File: config.mk
export PLATFORM = ihp-sg13g2
export DESIGN_NAME = map_probe_arbiter
export DESIGN_NICKNAME = d
export VERILOG_FILES = /design/src/rtl/map_probe_arbiter.sv
export SDC_FILE = /design/constraint.sdc
export NUM_CORES = 1
export LEC_CHECK = 0
export BUFFER_PORTS_ARGS = -buffer_cell sg13g2_buf_2
export CAP_MARGIN = 20
export CORE_UTILIZATION = 59
export DETAILED_ROUTE_END_ITERATION = 7
export PLACE_DENSITY = 0.84
export SLEW_MARGIN = 40
export SYNTH_ARGS = -nofsm -noshare
export SYNTH_HDL_FRONTEND = slang
export SYNTH_SLANG_ARGS = --single-unit
File: constraint.sdc
create_clock -name clk_25m -period 6 [get_ports clk_25m]
set_input_delay 0.9 -clock clk_25m [delete_from_list [all_inputs] [get_ports clk_25m]]
set_output_delay 0.9 -clock clk_25m [all_outputs]
set_load 0.01 [all_outputs]
File: src/rtl/map_probe_arbiter.sv
// Shares the map ROM between the display path and two tank collision probes.
// Returns one verdict per probe. The display preempts probe reads, and a probe only issues a read while vid_active is low.
module map_probe_arbiter #(
  parameter int SCREEN_W  = 640,
  parameter int SCREEN_H  = 480,
  parameter int TANK_SIZE = 32,
  parameter int ROM_LAT   = 1
) (
  input  logic        clk_25m,
  input  logic        rst,
  input  logic        vid_active,
  input  logic [18:0] vid_addr,
  input  logic [1:0]  req,
  input  logic [9:0]  pos_x0,
  input  logic [9:0]  pos_y0,
  input  logic [9:0]  pos_x1,
  input  logic [9:0]  pos_y1,
  output logic [18:0] map_addr,
  input  logic [7:0]  map_data,
  output logic [1:0]  ack,
  output logic        blocked
);

  localparam logic [2:0] ST_IDLE  = 3'd0;
  localparam logic [2:0] ST_CHECK = 3'd1;
  localparam logic [2:0] ST_ISSUE = 3'd2;
  localparam logic [2:0] ST_WAIT  = 3'd3;
  localparam logic [2:0] ST_RESP  = 3'd4;

  localparam int WCW = (ROM_LAT > 1) ? $clog2(ROM_LAT) : 1;

  logic [2:0]     state;
  logic           grant;
  logic           last_grant;
  logic           hit;
  logic [9:0]     px;
  logic [9:0]     py;
  logic [1:0]     idx;
  logic [WCW-1:0] wcnt;
  logic [18:0]    probe_addr;

  logic           pick;
  logic [10:0]    far_x;
  logic [10:0]    far_y;
  logic           oob;
  logic [10:0]    cx;
  logic [10:0]    cy;
  logic [18:0]    corner_addr;
  logic           wait_last;
  logic           rom_hit;
  logic [1:0]     grant_onehot;

  // On a tie the requester that was not served last wins.
  assign pick = (req == 2'b11) ? ~last_grant : req[1];

  // Far edges are 11 bits wide so that a wrapped coordinate still reads as out of bounds.
  assign far_x = {1'b0, px} + 11'(TANK_SIZE - 1);
  assign far_y = {1'b0, py} + 11'(TANK_SIZE - 1);
  assign oob   = (far_x >= 11'(SCREEN_W)) || (far_y >= 11'(SCREEN_H));

  assign cx          = idx[0] ? far_x : {1'b0, px};
  assign cy          = idx[1] ? far_y : {1'b0, py};
  assign corner_addr = 19'(cy) * 19'(SCREEN_W) + 19'(cx);

  assign wait_last    = (wcnt == WCW'(ROM_LAT - 1));
  assign rom_hit      = (map_data != 8'd0);
  assign grant_onehot = grant ? 2'b10 : 2'b01;

  // Display path is purely combinational; the corner address is shown during ISSUE itself.
  assign map_addr = vid_active ? vid_addr :
                    (state == ST_ISSUE) ? corner_addr : probe_addr;

  always_ff @(posedge clk_25m) begin
    if (rst) begin
      state      <= ST_IDLE;
      grant      <= 1'b0;
      last_grant <= 1'b1;
      hit        <= 1'b0;
      px         <= 10'd0;
      py         <= 10'd0;
      idx        <= 2'd0;
      wcnt       <= '0;
      probe_addr <= 19'd0;
      ack        <= 2'b00;
      blocked    <= 1'b0;
    end else begin
      ack     <= 2'b00;
      blocked <= 1'b0;
      case (state)
        ST_IDLE: begin
          if (req != 2'b00) begin
            grant      <= pick;
            last_grant <= pick;
            px         <= pick ? pos_x1 : pos_x0;
            py         <= pick ? pos_y1 : pos_y0;
            hit        <= 1'b0;
            state      <= ST_CHECK;
          end
        end
        ST_CHECK: begin
          if (oob) begin
            hit     <= 1'b1;
            ack     <= grant_onehot;
            blocked <= 1'b1;
            state   <= ST_RESP;
          end else begin
            idx   <= 2'd0;
            state <= ST_ISSUE;
          end
        end
        ST_ISSUE: begin
          if (!vid_active) begin
            probe_addr <= corner_addr;
            wcnt       <= '0;
            state      <= ST_WAIT;
          end
        end
        ST_WAIT: begin
          // The read is already in flight, so display traffic here does not disturb it.
          if (wait_last) begin
            hit <= hit | rom_hit;
            if (idx == 2'd3) begin
              ack     <= grant_onehot;
              blocked <= hit | rom_hit;
              state   <= ST_RESP;
            end else begin
              idx   <= idx + 2'd1;
              state <= ST_ISSUE;
            end
          end else begin
            wcnt <= wcnt + WCW'(1);
          end
        end
        ST_RESP: begin
          state <= ST_IDLE;
        end
        default: begin
          state <= ST_IDLE;
        end
      endcase
    end
  end

endmodule

File: ihp-sg13g2_excerpts/config.mk
# Excerpt of ihp-sg13g2/config.mk
# The design's config.mk overrides what is set with ?=.
export DONT_USE_CELLS += \
sg13g2_lgcp_1 \
sg13g2_sighold \
sg13g2_slgcp_1 \
sg13g2_dfrbp_2
export CORE_MARGIN ?= 17.5
export PLACE_DENSITY ?= 0.65
export MIN_ROUTING_LAYER    ?= Metal2
export MAX_ROUTING_LAYER    ?= Metal5
File: ihp-sg13g2_excerpts/tech.lef
# Excerpt of ihp-sg13g2/lef/sg13g2_tech.lef
LAYER Metal1
  TYPE ROUTING ;
  DIRECTION HORIZONTAL ;
  PITCH 0.42 ;
  WIDTH 0.16 ;
END Metal1
LAYER Metal2
  TYPE ROUTING ;
  DIRECTION VERTICAL ;
  PITCH 0.48 ;
  WIDTH 0.20 ;
END Metal2
LAYER Metal3
  TYPE ROUTING ;
  DIRECTION HORIZONTAL ;
  PITCH 0.42 ;
  WIDTH 0.20 ;
END Metal3
LAYER Metal4
  TYPE ROUTING ;
  DIRECTION VERTICAL ;
  PITCH 0.48 ;
  WIDTH 0.20 ;
END Metal4
LAYER Metal5
  TYPE ROUTING ;
  DIRECTION HORIZONTAL ;
  PITCH 0.42 ;
  WIDTH 0.20 ;
END Metal5
# Excerpt of ihp-sg13g2/lef/sg13g2_stdcell.lef
SITE CoreSite
  CLASS CORE ;
  SIZE 0.48 BY 3.78 ;
END CoreSite
File: ihp-sg13g2_excerpts/setRC.tcl
# Excerpt of ihp-sg13g2/setRC.tcl
# kohm/um and pF/um, for estimates until the routed wires are extracted.
set_layer_rc -layer Metal2 -resistance 2.53519E-03 -capacitance 1.69121E-04
set_layer_rc -layer Metal3 -resistance 1.54329E-03 -capacitance 1.82832E-04
set_layer_rc -layer Metal4 -resistance 6.31424E-04 -capacitance 1.66454E-04
set_layer_rc -layer Metal5 -resistance 6.84051E-04 -capacitance 8.57431E-05
set_wire_rc -signal -resistance 2.07259E-03 -capacitance 1.73072E-04
set_wire_rc -clock -resistance 2.48603E-03 -capacitance 1.44812E-04
File: ihp-sg13g2_excerpts/cells.lib
/* Parts of the Liberty data used for synthesis and timing (excerpt, values as in the source).
   Cells: for some kinds of gate, the type with the most total area after synthesis of run 1. It
   also covers part of the worst setup path after layout of run 1. Some of that path's arcs have
   their delay table, with only the index points near the path's slews and loads. Where several
   tables fit an arc's edges, the slowest sets its delay; tables that set no delay on this path are
   left out. The other tables are samples, cut to their first index points. Everything else is left
   out. */
/* ihp-sg13g2/lib/sg13g2_stdcell_typ_1p20V_25C.lib */
library (sg13g2_stdcell_typ_1p20V_25C) {
  delay_model : table_lookup;
  capacitive_load_unit (1,pf);
  leakage_power_unit : "1pW";
  time_unit : "1ns";
  voltage_unit : "1V";
  nom_temperature : 25;
  nom_voltage : 1.2;
  operating_conditions (sg13g2_stdcell_typ_1p20V_25C) {
    process : 1;
    temperature : 25;
    voltage : 1.2;
  }
  lu_table_template (TIMING_DELAY_7x7ds1) {
    variable_1 : input_net_transition;
    variable_2 : total_output_net_capacitance;
  }
  power_lut_template (passive_POWER_7x1ds1) {
    variable_1 : input_transition_time;
  }
  cell (sg13g2_a21oi_1) {
    area : 9.072;
    cell_leakage_power : 114.477;
    pin (Y) {
      direction : "output";
      function : "!((A1*A2)+B1)";
    }
    pin (A1) {
      direction : "input";
      capacitance : 0.00301392;
      rise_capacitance : 0.00298592;
      fall_capacitance : 0.00304192;
    }
    pin (A2) {
      direction : "input";
      capacitance : 0.00304949;
      rise_capacitance : 0.00309582;
      fall_capacitance : 0.00300316;
    }
    pin (B1) {
      direction : "input";
      capacitance : 0.00287829;
      rise_capacitance : 0.0029488;
      fall_capacitance : 0.00280779;
    }
  }
  cell (sg13g2_a221oi_1) {
    area : 14.5152;
    pin (Y) {
      direction : "output";
      function : "!((A1*A2)+(B1*B2)+C1)";
      timing () {
        related_pin : "A2";
        timing_sense : negative_unate;
        timing_type : combinational;
        when : "(A1 * B1 * !B2 * !C1)";
        cell_rise (TIMING_DELAY_7x7ds1) {
          index_1 ("0.0186, 0.0966, 0.174");
          index_2 ("0.001, 0.0234");
          values ( \
            "0.118621, 0.318279", \
            "0.148888, 0.349803", \
            "0.16945, 0.373222" \
          );
        }
      }
    }
    pin (A1) {
      direction : "input";
      capacitance : 0.00296655;
      rise_capacitance : 0.00294125;
      fall_capacitance : 0.00299185;
    }
    pin (A2) {
      direction : "input";
      capacitance : 0.00300247;
      rise_capacitance : 0.00305076;
      fall_capacitance : 0.00295419;
    }
    pin (B1) {
      direction : "input";
      capacitance : 0.00292453;
      rise_capacitance : 0.00291621;
      fall_capacitance : 0.00293285;
    }
    pin (B2) {
      direction : "input";
      capacitance : 0.00302059;
      rise_capacitance : 0.00308525;
      fall_capacitance : 0.00295594;
    }
    pin (C1) {
      direction : "input";
      capacitance : 0.0028559;
      rise_capacitance : 0.00293337;
      fall_capacitance : 0.00277843;
    }
  }
  cell (sg13g2_and3_1) {
    area : 12.7008;
    pin (X) {
      direction : "output";
      function : "(A*B*C)";
      timing () {
        related_pin : "C";
        timing_sense : positive_unate;
        timing_type : combinational;
        cell_rise (TIMING_DELAY_7x7ds1) {
          index_1 ("0.0186, 0.0966");
          index_2 ("0.001, 0.0234, 0.039");
          values ( \
            "0.102966, 0.178324, 0.22243", \
            "0.132, 0.208011, 0.252019" \
          );
        }
      }
    }
    pin (A) {
      direction : "input";
      capacitance : 0.00253572;
      rise_capacitance : 0.0025286;
      fall_capacitance : 0.00254283;
    }
    pin (B) {
      direction : "input";
      capacitance : 0.00251441;
      rise_capacitance : 0.00255653;
      fall_capacitance : 0.00247229;
    }
    pin (C) {
      direction : "input";
      capacitance : 0.00252248;
      rise_capacitance : 0.00257661;
      fall_capacitance : 0.00246835;
    }
  }
  cell (sg13g2_buf_1) {
    area : 7.2576;
    pin (X) {
      direction : "output";
      function : "A";
      timing () {
        related_pin : "A";
        timing_sense : positive_unate;
        timing_type : combinational;
        cell_rise (TIMING_DELAY_7x7ds1) {
          index_1 ("0.0966, 0.174, 0.3294");
          index_2 ("0.0234, 0.039, 0.0648");
          values ( \
            "0.149228, 0.192875, 0.26469", \
            "0.170779, 0.214343, 0.286279", \
            "0.202704, 0.246186, 0.317797" \
          );
        }
      }
    }
    pin (A) {
      direction : "input";
      capacitance : 0.00226339;
      rise_capacitance : 0.00229273;
      fall_capacitance : 0.00223405;
    }
  }
  cell (sg13g2_dfrbpq_1) {
    area : 48.9888;
    cell_leakage_power : 510.516;
    pin (Q) {
      direction : "output";
      function : "IQ";
    }
    pin (CLK) {
      direction : "input";
      capacitance : 0.00276968;
      rise_capacitance : 0.00296935;
      fall_capacitance : 0.00253673;
      internal_power () {
        rise_power (passive_POWER_7x1ds1) {
          index_1 ("0.0186, 0.0966");
          values ( \
            "0.0110468, 0.0106605" \
          );
        }
      }
    }
    pin (D) {
      direction : "input";
      capacitance : 0.00141962;
      rise_capacitance : 0.00140953;
      fall_capacitance : 0.00142972;
    }
    pin (RESET_B) {
      direction : "input";
      capacitance : 0.00508666;
      rise_capacitance : 0.00509659;
      fall_capacitance : 0.00507838;
    }
    ff (IQ,IQN) {
      clear : "RESET_B'";
      clocked_on : "CLK";
      next_state : "D";
    }
  }
  cell (sg13g2_nor2_1) {
    area : 7.2576;
    cell_leakage_power : 82.9235;
    pin (Y) {
      direction : "output";
      function : "!(A+B)";
    }
    pin (A) {
      direction : "input";
      capacitance : 0.00304068;
      rise_capacitance : 0.00301218;
      fall_capacitance : 0.00306918;
    }
    pin (B) {
      direction : "input";
      capacitance : 0.00291906;
      rise_capacitance : 0.00299277;
      fall_capacitance : 0.00284534;
    }
  }
  cell (sg13g2_nor3_2) {
    area : 16.3296;
    pin (Y) {
      direction : "output";
      function : "!(A+B+C)";
      timing () {
        related_pin : "C";
        timing_sense : negative_unate;
        timing_type : combinational;
        cell_fall (TIMING_DELAY_7x7ds1) {
          index_1 ("0.0966, 0.174, 0.3294");
          index_2 ("0.001, 0.0468");
          values ( \
            "0.0433905, 0.121461", \
            "0.0543906, 0.156197", \
            "0.0677191, 0.208145" \
          );
        }
      }
    }
    pin (A) {
      direction : "input";
      capacitance : 0.00575969;
      rise_capacitance : 0.00569391;
      fall_capacitance : 0.00582547;
    }
    pin (B) {
      direction : "input";
      capacitance : 0.0057518;
      rise_capacitance : 0.00575015;
      fall_capacitance : 0.00575344;
    }
    pin (C) {
      direction : "input";
      capacitance : 0.00557185;
      rise_capacitance : 0.00574315;
      fall_capacitance : 0.00540054;
    }
  }
  cell (sg13g2_xnor2_1) {
    area : 14.5152;
    cell_leakage_power : 194.767;
    pin (Y) {
      direction : "output";
      function : "!(A^B)";
    }
    pin (A) {
      direction : "input";
      capacitance : 0.00562179;
      rise_capacitance : 0.00565498;
      fall_capacitance : 0.0055886;
    }
    pin (B) {
      direction : "input";
      capacitance : 0.00508831;
      rise_capacitance : 0.00510961;
      fall_capacitance : 0.00506701;
    }
  }
  cell (sg13g2_xor2_1) {
    area : 14.5152;
    pin (X) {
      direction : "output";
      function : "(A^B)";
      timing () {
        related_pin : "A";
        timing_sense : positive_unate;
        timing_type : combinational;
        when : "!B";
        cell_rise (TIMING_DELAY_7x7ds1) {
          index_1 ("0.0966, 0.174, 0.3294, 0.6408");
          index_2 ("0.001, 0.0234, 0.039");
          values ( \
            "0.108702, 0.241829, 0.332504", \
            "0.133612, 0.266107, 0.356604", \
            "0.170334, 0.302101, 0.392365", \
            "0.222817, 0.356297, 0.446345" \
          );
        }
      }
    }
    pin (A) {
      direction : "input";
      capacitance : 0.00574527;
      rise_capacitance : 0.00581365;
      fall_capacitance : 0.00567688;
    }
    pin (B) {
      direction : "input";
      capacitance : 0.00513561;
      rise_capacitance : 0.00521677;
      fall_capacitance : 0.00505445;
    }
  }
}
* Word level (Yosys, flattened, before mapping) *
Cells that the tools add are included.

storage, ports and cells
  output and inout port bits = 22
  register bits = 51
  input port bits = 72
  logic and storage cells = 79

cells by class
  mux-type cells = 33
  $add $sub $neg = 5
  reductions and logical operators = 13
  order comparisons = 2
  equality and inequality tests = 11
  bitwise gates (word level) = 3
  multiply operators = 1

operator list
  kind                     count
  $mux W19                 2
  $add A10 B5 Y11 const B  2
  $mux W11                 2
  $mux W10                 2
  $add A19 B11 Y19         1
  $mux W3                  5
  $mux W2                  7
  $mul A11 B3 Y12 const B  1
  $ne A2 B2 Y1 const B     6
  $pmux W3 S4              1
  $ge A11 B10 Y1 const B   1
  $ge A11 B9 Y1 const B    1
  $mux W1                  9
  $pmux W2 S2              2
  $reduce_and A4 Y1        2
  $reduce_bool A8 Y1       1
  $eq A3 B2 Y1 const B     2
  $reduce_and A2 Y1        3
  $reduce_bool A2 Y1       3
  $eq A2 B2 Y1 const B     2
  $pmux W1 S2              2
  $eq A3 B1 Y1 const B     1
  $logic_not A3 Y1         1
  $pmux W1 S3              1
  7 further kinds          8

* Logic depth before layout (Yosys ltp) *
Gate-level depths: netlist of run 1.

  depth in word-level cells = 6
  depth in mapped cells = 14
  depth with buffers taken out = 10

* Least setup slack after synthesis of run 1 *
Ideal clock, no wire load.

  path type = flip-flop to output port
  start = register py[2]
  end = output port map_addr[18]
  required time = 5.100 ns
  slack = 3.163 ns
  cell stages (with the launch flop) = 14
  arrival = 1.937 ns
  path buffers = 3
  cells stage by stage = dfrbpq_1 -> buf_16 -> or2_1 -> buf_4 -> nor3_2 -> xor2_1 -> nor3_2 -> a221oi_1 -> xor2_1 -> and4_1 -> and3_1 -> buf_8 -> a221oi_1 -> nand3b_1

on the way
  longest elaborated chain between the ends = 6

RTL lines
  element                 line  text
  from (decl)             37    logic [9:0] py;
  from (signal assigned)  95    py <= pick ? pos_y1 : pos_y0;
  $add A10 B5 Y11         58    assign far_y = {1'b0, py} + 11'(TANK_SIZE - 1);
  $mux W11 *              62    assign cy = idx[1] ? far_y : {1'b0, py};
  $mul A11 B3 Y12 *       63    assign corner_addr = 19'(cy) * 19'(SCREEN_W) + 19'(cx);
  $add A19 B11 Y19 *      63
  $mux W19 *              71    (state == ST_ISSUE) ? corner_addr : probe_addr;
  $mux W19 *              70    assign map_addr = vid_active ? vid_addr :
  to (decl)               18    output logic [18:0] map_addr,

Mark *: on every way between the ends. The rest lies on a longest branch, timed or not.

* Worst setup path after layout of run 1 *
  start = register idx[1]
  end = output port map_addr[17]

on the way
  longest elaborated chain between the ends = 5

RTL lines
  element                 line  text
  from (decl)             38    logic [1:0] idx;
  from (signal assigned)  127   idx <= idx + 2'd1;
  $mux W11                62
  $mul A11 B3 Y12         63
  $add A19 B11 Y19        63
  $mux W19                71
  $mux W19                70

No other way between the ends.

* The excerpt's cells in the synthesized netlist of run 1 *
cells by type
  cell                           count  area of all instances (um^2)
  dfrbpq_1                       50     2449.4
  nor2_1                         106    769.3
  xnor2_1                        34     493.5
  a21oi_1                        51     462.7
  buf_1                          45     326.6
  a221oi_1                       7      101.6
  xor2_1                         7      101.6
  and3_1                         5      63.5
  nor3_2                         2      32.7
  types not in the excerpt (28)  312    3183.7
  all cells                      619    7984.6

* Cell delays on the worst setup path of the routed design of run 1 *
With extracted wires. A load is pins plus wire; the timer also models wire resistance, so a delay can differ from the table's value at that load.

launch
  path type = flip-flop to output port
  launch clock arrival = 0.2340 ns

arc by arc
  cell      arc       edge in and out  input wire delay (ns)  input transition (ns)  fanout  output load (pF)  cell delay (ns)  output arrival (ns)
  dfrbpq_1  CLK to Q  rise to rise     0.0000                 0.0522                 6       0.0284            0.2516           0.4856
  buf_1     A to X    rise to rise     0.0003                 0.1208                 7       0.0328            0.1821           0.6680
  nand2b_2  B to Y    rise to fall     0.0004                 0.1396                 6       0.0312            0.1441           0.8125
  nor3_2    C to Y    fall to rise     0.0003                 0.1224                 2       0.0131            0.1322           0.9450
  xor2_1    A to X    rise to rise     0.0001                 0.1258                 6       0.0288            0.2823           1.2274
  nor3_2    C to Y    rise to fall     0.0002                 0.2596                 1       0.0078            0.0800           1.3075
  a221oi_1  A2 to Y   fall to rise     0.0001                 0.0592                 4       0.0229            0.3297           1.6374
  xor2_1    A to X    rise to rise     0.0004                 0.3399                 3       0.0140            0.2483           1.8861
  and4_1    D to X    rise to rise     0.0001                 0.1684                 1       0.0040            0.1980           2.0842
  and3_1    C to X    rise to rise     0.0000                 0.0454                 5       0.0212            0.1809           2.2651
  xnor2_1   B to Y    rise to fall     0.0002                 0.1012                 2       0.0088            0.1058           2.3711
  o21ai_1   A1 to Y   fall to rise     0.0001                 0.0716                 1       0.0049            0.1138           2.4850
  buf_2     A to X    rise to rise     0.0000                 0.0961                 1       0.0136            0.1128           2.5978

end of the path
  arrival = 2.5980 ns
  required time = 5.1000 ns
  slack = 2.5020 ns

==> results of run 1 <==
layer usage:
metal / part of all wire / track usage / vias to the layer above
Metal5: 0.0016 / 0 / -
Metal4: 0.047 / 0.001183 / 3
Metal3: 0.43 / 0.1436 / 160
Metal2: 0.52 / 0.2506 / 2069
Metal1: - / - / 2413
flip-flops by register name (all words and copies together) (netlist names):
signal	flops
probe_addr	19
px	10
py	10
state	3
ack	2
idx	2
blocked	1
grant	1
hit	1
last_grant	1
where the power goes:
part	switching (mW)	total (mW)	internal (mW)
registers	0.0278	0.532	0.504
clock network	0.0763	0.135	0.0584
logic	0.237	0.405	0.167
how the worst max path moves through the flow:
stage | from | end | cells after the start
detailed placement | idx[1] | map_addr[18] | 12
floorplan | py[2] | map_addr[18] | 13
global route | idx[1] | map_addr[17] | 12
CTS | idx[1] | map_addr[18] | 12
global placement | py[2] | map_addr[18] | 13
finish | idx[1] | map_addr[17] | 12
logic make-up after synthesis:
kind of cell,after synthesis,synth area share
simple gates,299,0.3243
compound gates,131,0.1613
buf+inv,71,0.07044
flops,50,0.3068
xor+xnor,41,0.07453
mux,26,0.06181
other cells,1,0.0009089
cells in the mapped netlist (7+ instances only):
cell type / number / area [um2]
o21ai_1: 49 / 444.5
nor2_1: 106 / 769.3
buf_1: 45 / 326.6
nand4_1: 7 / 76.20
mux2_1: 24 / 435.5
a221oi_1: 7 / 101.6
nand2b_1: 16 / 145.2
or2_1: 10 / 90.72
nand3_1: 16 / 145.2
xnor2_1: 34 / 493.5
nand2_1: 47 / 341.1
a21oi_1: 51 / 462.7
nor2b_1: 16 / 145.2
inv_1: 17 / 92.53
a21o_1: 8 / 101.6
nor3_1: 41 / 372.0
and2_1: 8 / 72.58
a22oi_1: 15 / 162.7
xor2_1: 7 / 101.6
dfrbpq_1: 50 / 2449
worst register-to-register path, delay by kind of cell (launching register included):
| kind | cells | stage delay [ns] |
|---|---|---|
| AO/OA/AOI/OAI | 2 | 0.43 |
| XOR/XNOR | 2 | 0.53 |
| buffers and inverters | 1 | 0.18 |
| flip-flops | 1 | 0.25 |
| AND/OR/NAND/NOR | 6 | 0.89 |
stage by stage:
| stage | instance area (um2) | instances |
|---|---|---|
| after CTS | 9277 | 777 |
| after global placement | 9114 | 762 |
| final | 9277 | 777 |
| after global routing | 9277 | 777 |
| after detailed placement | 9114 | 762 |
| after floorplan | 8341 | 668 |
area by class of cell:
type | count | area share
Inverter | 17 | 0.009975
Tie cell | 50 | 0.03912
Multi-Input combinational cell | 497 | 0.5353
Timing Repair Buffer | 148 | 0.1340
Clock inverter | 6 | 0.003520
Sequential cell | 50 | 0.2640
Clock buffer | 9 | 0.01408
==> flow_metrics.env, run 1 <==
export IMPL_report_final_slew_viol_count=0
export IMPL_cpPeakStageDelay_ns=0.33
export IMPL_grt_pass1_wl_mm=26.94
export IMPL_post_dp_hpwl_mm=13.23
export IMPL_cts_tree="built"
export IMPL_drv_fanout=0
export IMPL_nFillCells=664
export IMPL_top_level_ports=94
export IMPL_crit_path_start_kind="register"
export IMPL_floorplan_initialDensity=0.6087
export IMPL_relSlewSlack=0.8378
export IMPL_utilization=0.7072
export IMPL_wl_metal3_mm=6.890
export IMPL_drcViolationCount=0
export IMPL_reg2reg_slack_ns=3.60
export IMPL_grt_pass1_vias=4623
export IMPL_cts_reportedPaths_clkPinSlew_ns=0.05
export IMPL_routed_wl_mm=16.04
export IMPL_pre_cts_slack_ns=2.808
export IMPL_r2r_start="idx[1]"
export IMPL_slowest_stage="a221oi_1"
export IMPL_die_w_um=151.3
export IMPL_clockBufferDepth=2
export IMPL_critical_path_top_delay_family="simple AND/OR/NAND/NOR gates"
export IMPL_min_to="ack[0]"
export IMPL_worstHoldPathCells=1
export IMPL_htreeDepth=3
export IMPL_cap_violations=0
export IMPL_path_buf_inv=2
export IMPL_arrival_ns=2.60
export IMPL_post_drt_via_cell_ratio=5.978
export IMPL_drtPass1Iterations=5
export IMPL_clock_latency_ns=0.24
export IMPL_worst_slew_pin_slew_ns=0.4068
export IMPL_post_route_min_period_ns=3.498
export IMPL_irDropWorstVdd_v=0.001592
export IMPL_drive_gt1_frac=0.1390
export IMPL_grt_max_degree=9
export IMPL_p_leak_nw=283.2
export IMPL_ant_nets=0
export IMPL_drt_iter0_markers=396
export IMPL_track_usage=0.09552
export IMPL_area_growth_pct=16.18
export IMPL_place_gp_congestion=0.5314
export IMPL_ys_seq_area_frac=0.3068
export IMPL_layout_common_cells="106 x nor2_1, 93 x buf_2, 55 x buf_1, 51 x a21oi_1"
export IMPL_crit_chain="buf_1 -> nand2b_2 -> nor3_2 -> xor2_1 -> nor3_2 -> a221oi_1 -> xor2_1 -> and4_1 -> and3_1 -> xnor2_1 -> o21ai_1 -> buf_2"
export IMPL_port_buffers=93
export IMPL_cp_required_ns=5.10
export IMPL_status="finished, final reports clean"
export IMPL_r2r_cells=11
export IMPL_rsz0062_at_grt="false"
export IMPL_p_total_mw=1.071
export IMPL_synth_ff_type="dfrbpq_1"
export IMPL_antenna_found_initial=0
export IMPL_core_mm2=0.01312
export IMPL_num_vias=4645
export IMPL_regArea_mm2=0.002449
export IMPL_cts_resized=0
export IMPL_clock_sinks=50
export IMPL_n_antenna_cell=0
export IMPL_ys_ff_latch=50
export IMPL_wl_metal2_mm=8.361
export IMPL_path_class="register to output port"
export IMPL_taps=0
export IMPL_post_synth_cell_area_avg_um2=12.90
export IMPL_tns_ns=0
export IMPL_nets=845
export IMPL_layout_setup_ws_ns=2.502
export IMPL_wl_metal4_um=757
export IMPL_post_route_period_util=0.5830
export IMPL_cts_hold_buffers=0
export IMPL_cts_setup_buffers=0
export IMPL_syn_inst=619
export IMPL_layout_commonest_cell="nor2_1"
export IMPL_critPathCaptureType="output port"
export IMPL_finClkSkew_ns=0.007532
export IMPL_rows=30
export IMPL_finalSetupViolCount=0
export IMPL_hp_class="register to register"
export IMPL_cp_max_fo=7
export IMPL_root_buffer="buf_4"
export IMPL_yosysWarnings=1
export IMPL_hold_start="grant"
export IMPL_netlist_area_mm2=0.007985
export IMPL_numCtsBuffers=9
export IMPL_grt_ovfl_total=0
export IMPL_die_h_um=151.3
export IMPL_timing_hold_ws_ns=0.2886
export IMPL_fmax_mhz=285.9
export IMPL_r2r_end="probe_addr[18]"
export IMPL_multiInputGateArea_mm2=0.004966
export IMPL_die_area_mm2=0.02290
export IMPL_avgRoutedWirePerCell_um=20.64
export IMPL_synth_distinct_cells=37
export IMPL_power_density_mw_per_mm2=115.5
export IMPL_hold_viol_final=0
(Power assumes the default switching activity.)
==> inputs of run 2 (changes only) <==
--- a/config.mk
+++ b/config.mk
@@ -7,9 +7,9 @@
 export LEC_CHECK = 0
 export BUFFER_PORTS_ARGS = -buffer_cell sg13g2_buf_2
 export CAP_MARGIN = 20
-export CORE_UTILIZATION = 59
+export CORE_UTILIZATION = 58
 export DETAILED_ROUTE_END_ITERATION = 7
-export PLACE_DENSITY = 0.84
+export PLACE_DENSITY = 0.83
 export SLEW_MARGIN = 40
 export SYNTH_ARGS = -nofsm -noshare
 export SYNTH_HDL_FRONTEND = slang
==> constraint.sdc (replaced) <==
create_clock -name clk_25m -period 3.4 [get_ports clk_25m]
set_input_delay 0.51 -clock clk_25m [delete_from_list [all_inputs] [get_ports clk_25m]]
set_output_delay 0.51 -clock clk_25m [all_outputs]
set_load 0.01 [all_outputs]
==> flow_metrics.env, run 2 (same netlist as run 1, synthesis figures left out) <==
export IMPL_tns_ns=0
export IMPL_fmax_mhz=327.0
export IMPL_cts_resized=0
export IMPL_clock_sinks=50
export IMPL_layout_cells_non_filler=773
export IMPL_cts_reportedPaths_clkPinSlew_ns=0.05
export IMPL_regArea_mm2=0.002449
export IMPL_nets=841
export IMPL_hp_class="register to register"
export IMPL_antenna_found_initial=0
export IMPL_post_dp_hpwl_mm=13.06
export IMPL_largest_register="probe_addr"
export IMPL_report_final_slew_viol_count=0
export IMPL_floorplan_initialDensity=0.6037
export IMPL_irDropWorstVdd_v=0.002736
export IMPL_grt_use_metal2=0.2387
export IMPL_post_route_min_period_ns=3.058
export IMPL_num_vias=4584
export IMPL_hold_start="grant"
export IMPL_worst_slew_pin_slew_ns=0.3968
export IMPL_status="finished, final reports clean"
export IMPL_clock_latency_ns=0.23
export IMPL_cts_tree="built"
export IMPL_grt_pass1_wl_mm=26.29
export IMPL_path_class="register to output port"
export IMPL_drt_iter0_markers=298
export IMPL_drive_gt1_frac=0.1397
export IMPL_layout_commonest_cell="nor2_1"
export IMPL_largest_reg_flops=19
export IMPL_crit_path_start_kind="register"
export IMPL_track_usage=0.09288
export IMPL_finClkSkew_ns=0.005847
export IMPL_layout_common_cells="106 x nor2_1, 93 x buf_2, 51 x a21oi_1, 51 x buf_1"
export IMPL_cts_setup_buffers=0
export IMPL_root_buffer="buf_4"
export IMPL_n_antenna_cell=0
export IMPL_timing_hold_ws_ns=0.2799
export IMPL_rows=30
export IMPL_cts_hold_buffers=0
export IMPL_post_route_period_util=0.8995
export IMPL_drv_fanout=0
export IMPL_multiInputGateArea_mm2=0.004966
export IMPL_die_h_um=152.3
export IMPL_min_to="ack[0]"
export IMPL_power_density_mw_per_mm2=203.8
export IMPL_post_drt_via_cell_ratio=5.930
export IMPL_port_buffers=93
export IMPL_cp_required_ns=2.89
export IMPL_finalSetupViolCount=0
export IMPL_cap_violations=0
export IMPL_relSlewSlack=0.8417
export IMPL_avgRoutedWirePerCell_um=20.47
export IMPL_grt_use_metal3=0.1409
export IMPL_hold_viol_final=0
export IMPL_routed_wl_mm=15.82
export IMPL_critPathCaptureType="output port"
export IMPL_core_mm2=0.01323
export IMPL_r2r_start="idx[1]"
export IMPL_grt_max_degree=9
export IMPL_placedCellCount=758
export IMPL_reg2reg_slack_ns=1.07
export IMPL_drtPass1Iterations=5
export IMPL_htreeDepth=3
export IMPL_die_w_um=152.3
export IMPL_drcViolationCount=0
export IMPL_numCtsBuffers=9
export IMPL_die_area_mm2=0.02321
export IMPL_clockBufferDepth=2
export IMPL_ant_nets=0
export IMPL_taps=0
export IMPL_grt_pass1_vias=4584
export IMPL_arrival_ns=2.55
export IMPL_worstHoldPathCells=1
export IMPL_top_level_ports=94
export IMPL_cp_max_fo=7
export IMPL_top_usage_layer="Metal2"
export IMPL_nFillCells=683
export IMPL_top_regs="probe_addr: 19 flops, px: 10 flops, py: 10 flops"
export IMPL_r2r_cells=11
export IMPL_rsz0062_at_grt="false"
export IMPL_metal4_usage=0.004304
export IMPL_p_leak_nw=289.5
export IMPL_grt_ovfl_total=0
export IMPL_area_growth_pct=15.81
export IMPL_r2r_end="probe_addr[18]"
export IMPL_place_gp_congestion=0.5243
[run 2: cell count changes in the layout (fill, tap and decap cells not counted)]
cell	before	now
buf_1	55	51
[run 2: critical path: stages (launching register included)]
cell      delay (ns)
dfrbpq_1        0.26
buf_1           0.16
nand2b_2        0.12
nor3_2          0.13
xor2_1          0.29
nor3_2          0.07
a221oi_1        0.29
xor2_1          0.24
and4_1          0.20
and3_1          0.19
xnor2_1         0.11
o21ai_1         0.13
buf_2           0.12
[run 2: worst max path at each step]
stage,start,endpoint,slack [ns],cells after the start
final,idx[1],map_addr[17],0.34,12
after global routing,py[0],map_addr[17],0.07,11
after CTS,idx[1],map_addr[17],0.36,12
after detailed placement,idx[1],map_addr[17],0.63,12
after global placement,py[0],map_addr[18],0.78,11
after floorplan,py[2],map_addr[18],0.95,13
[run 2: power breakdown]
group	switching, mW	internal (mW)
clock network	0.133	0.103
registers	0.0564	0.889
logic	0.409	0.294
[run 2: metrics by stage]
stage	worst slack, ns	utilization	instance area, um2	power (mW)
2_1_floorplan	0.9529	-	8341	1.487
3_3_place_gp	0.7846	0.6868	9085	1.620
3_5_place_dp	0.6301	0.6868	9085	1.648
4_1_cts	0.3609	0.6992	9248	1.883
5_1_grt	0.07351	0.6992	9248	2.007
6_report	0.3416	0.6992	9248	1.884
[run 2: layout make-up]
type,instances,area share
Clock buffer,9,0.01413
Clock inverter,6,0.003531
Inverter,17,0.01001
Multi-Input combinational cell,497,0.5370
Sequential cell,50,0.2649
Tie cell,50,0.03924
Timing Repair Buffer,144,0.1313
[run 2: per-layer routing]
metal   up-vias  wire length [um]
Metal1     2404                 -
Metal2     2073              8292
Metal3      107              6863
Metal4        0               666
Metal5        -                 0
==> inputs of run 3 (changes only) <==
--- a/config.mk
+++ b/config.mk
@@ -5,11 +5,13 @@
 export SDC_FILE = /design/constraint.sdc
 export NUM_CORES = 1
 export LEC_CHECK = 0
+export ABC_AREA = 1
 export BUFFER_PORTS_ARGS = -buffer_cell sg13g2_buf_2
 export CAP_MARGIN = 20
-export CORE_UTILIZATION = 58
+export CORE_UTILIZATION = 55
 export DETAILED_ROUTE_END_ITERATION = 7
-export PLACE_DENSITY = 0.83
+export MAX_ROUTING_LAYER = Metal4
+export PLACE_DENSITY = 0.82
 export SLEW_MARGIN = 40
 export SYNTH_ARGS = -nofsm -noshare
 export SYNTH_HDL_FRONTEND = slang
==> constraint.sdc (replaced) <==
create_clock -name clk_25m -period 3.4 [get_ports clk_25m]
set_input_delay 0.17 -clock clk_25m [delete_from_list [all_inputs] [get_ports clk_25m]]
set_output_delay 0.17 -clock clk_25m [all_outputs]
set_load 0.01 [all_outputs]
==> flow_metrics.env, run 3 <==
export IMPL_critical_path_top_delay_family="simple AND/OR/NAND/NOR gates"
export IMPL_path_class="register to output port"
export IMPL_taps=0
export IMPL_p_leak_nw=261.4
export IMPL_power_density_mw_per_mm2=201.5
export IMPL_layout_setup_ws_ns=0.7616
export IMPL_grt_pass1_wl_mm=20.48
export IMPL_synth_mux_area_fraction=0
export IMPL_grt_ovfl_total=0
export IMPL_synth_ff_type="dfrbpq_1"
export IMPL_n_antenna_cell=0
export IMPL_netlist_area_mm2=0.006325
export IMPL_multiInputGateArea_mm2=0.003413
export IMPL_synth_compound_area_frac=0.1767
export IMPL_post_dp_hpwl_mm=10.55
export IMPL_avgRoutedWirePerCell_um=19.24
export IMPL_cts_hold_buffers=0
export IMPL_numCtsBuffers=9
export IMPL_synth_distinct_cells=30
export IMPL_syn_inst=496
export IMPL_tns_ns=0
export IMPL_synthMostInstantiatedCell="nand2_1"
export IMPL_place_gp_congestion=0.6682
export IMPL_cts_tree="built"
export IMPL_cts_setup_buffers=0
export IMPL_rsz0062_at_grt="false"
export IMPL_placed_area_mm2=0.007504
export IMPL_synthTopCellsByArea="dfrbpq_1 39%, nand2_1 17%, a21oi_1 8.7%, nand3_1 5.9%, a221oi_1 3.9%"
export IMPL_fmax_mhz=379.0
export IMPL_grt_max_degree=9
export IMPL_ys_seq_area_frac=0.3873
export IMPL_routed_wl_mm=12.62
export IMPL_drtPass1Iterations=4
export IMPL_htreeDepth=3
export IMPL_ys_ff_latch=50
export IMPL_core_mm2=0.01128
export IMPL_largest_register="probe_addr"
export IMPL_status="finished, final reports clean"
export IMPL_yosysWarnings=1
export IMPL_drive_gt1_frac=0.1799
export IMPL_crit_chain="buf_1 -> nand2_1 -> nor2_1 -> nand2_2 -> nand2_1 -> nand3_1 -> nand2b_1 -> xnor2_1 -> xor2_1 -> nand2_2 -> nand2_2 -> nand4_1 -> nor2_2 -> nand2_2 -> nor2b_2 -> nor2_1 -> nand3b_1 -> nand2_1 -> buf_2"
export IMPL_utilization=0.6799
export IMPL_ant_nets=0
export IMPL_clockBufferDepth=2
export IMPL_crit_path_start_kind="register"
export IMPL_hold_viol_final=0
export IMPL_nFillCells=589
export IMPL_drv_fanout=0
export IMPL_layout_commonest_cell="nand2_1"
export IMPL_track_usage=0.1205
export IMPL_finalSetupViolCount=0
export IMPL_post_route_period_util=0.7760
export IMPL_floorplan_initialDensity=0.5608
export IMPL_synth_top_area_share=0.3873
export IMPL_clock_latency_ns=0.24
export IMPL_p_total_mw=1.545
export IMPL_synthXorXnorAreaFrac=0.04360
export IMPL_synth_common_cells="144 x nand2_1, 61 x a21oi_1, 50 x dfrbpq_1, 42 x inv_1, 41 x nand3_1"
export IMPL_post_route_min_period_ns=2.638
export IMPL_cts_resized=0
export IMPL_synth_comb_area_leader="simple AND/OR/NAND/NOR gates"
export IMPL_hp_class="primary input to register"
export IMPL_critPathCaptureType="output port"
export IMPL_nets=724
export IMPL_irDropWorstVdd_v=0.003057
export IMPL_root_buffer="buf_4"
export IMPL_rows=28
export IMPL_design_area_mm2=0.007668
export IMPL_die_area_mm2=0.02023
export IMPL_cpPeakStageDelay_ns=0.23
export IMPL_relSlewSlack=0.8698
export IMPL_slowest_stage="nand4_1"
export IMPL_port_buffers=93
export IMPL_area_growth_pct=21.23
export IMPL_largest_reg_flops=19
export IMPL_top_regs="probe_addr: 19 flops, px: 10 flops, py: 10 flops"
export IMPL_placedCellCount=641
export IMPL_post_synth_cell_area_avg_um2=12.75
export IMPL_synthSimpleGateAreaFrac=0.3193
export IMPL_report_final_slew_viol_count=0
export IMPL_cpMostUsedCell="nand2_2"
export IMPL_regArea_mm2=0.002449
export IMPL_drcViolationCount=0
export IMPL_grt_pass1_vias=3607
export IMPL_pre_cts_slack_ns=1.058
export IMPL_cp_required_ns=3.23
export IMPL_layout_cells_non_filler=656
export IMPL_top_level_ports=94
export IMPL_worst_slew_pin_slew_ns=0.3265
export IMPL_yosys_area_top_type="dfrbpq_1"
export IMPL_antenna_found_initial=0
export IMPL_post_drt_via_cell_ratio=5.439
export IMPL_finClkSkew_ns=0.005247
export IMPL_num_vias=3568
export IMPL_timing_hold_ws_ns=0.08712
export IMPL_die_w_um=142.2
export IMPL_die_h_um=142.2
export IMPL_layout_common_cells="144 x nand2_1, 93 x buf_2, 61 x a21oi_1, 50 x dfrbpq_1, 50 x tiehi"
export IMPL_arrival_ns=2.47
export IMPL_cts_reportedPaths_clkPinSlew_ns=0.05
export IMPL_cap_violations=0
export IMPL_drt_iter0_markers=200
export IMPL_cp_max_fo=7
export IMPL_clock_sinks=50
export IMPL_path_buf_inv=2
run 3: worst paths after layout:
kind                from        endpoint  slack, ns  cells after the start
setup / recovery  idx[1]    map_addr[17]       0.76                     19
hold / removal       rst           py[2]       0.09                      2
setup reg to reg  idx[1]  probe_addr[17]       1.12                     18
hold reg to reg    grant          ack[0]       0.27                      1
run 3: final cells by class:
type,count,share of cell area
Tie cell,50,0.04733
Multi-Input combinational cell,378,0.4451
Clock buffer,9,0.01704
Sequential cell,50,0.3195
Timing Repair Buffer,120,0.1356
Clock inverter,6,0.004259
Inverter,43,0.03124
run 3: kinds of logic after synthesis:
family | count (synthesis)
AND/OR/NAND/NOR | 251
AO/OA/AOI/OAI | 108
XOR/XNOR | 19
other | 1
flip-flops | 50
buffers and inverters | 67
run 3: per-layer routing:
layer	GRT usage	wire, um	up-vias
Metal5	-	0	-
Metal4	0.0009251	480	0
Metal3	0.1368	5601	86
Metal2	0.2188	6542	1536
Metal1	-	-	1946
run 3: report_power, final:
| part | switching (mW) | total, mW | internal [mW] |
|---|---|---|---|
| Clock | 0.137 | 0.240 | 0.103 |
| Combinational | 0.243 | 0.402 | 0.159 |
| Sequential | 0.0273 | 0.903 | 0.876 |
| Total | 0.407 | 1.54 | 1.14 |
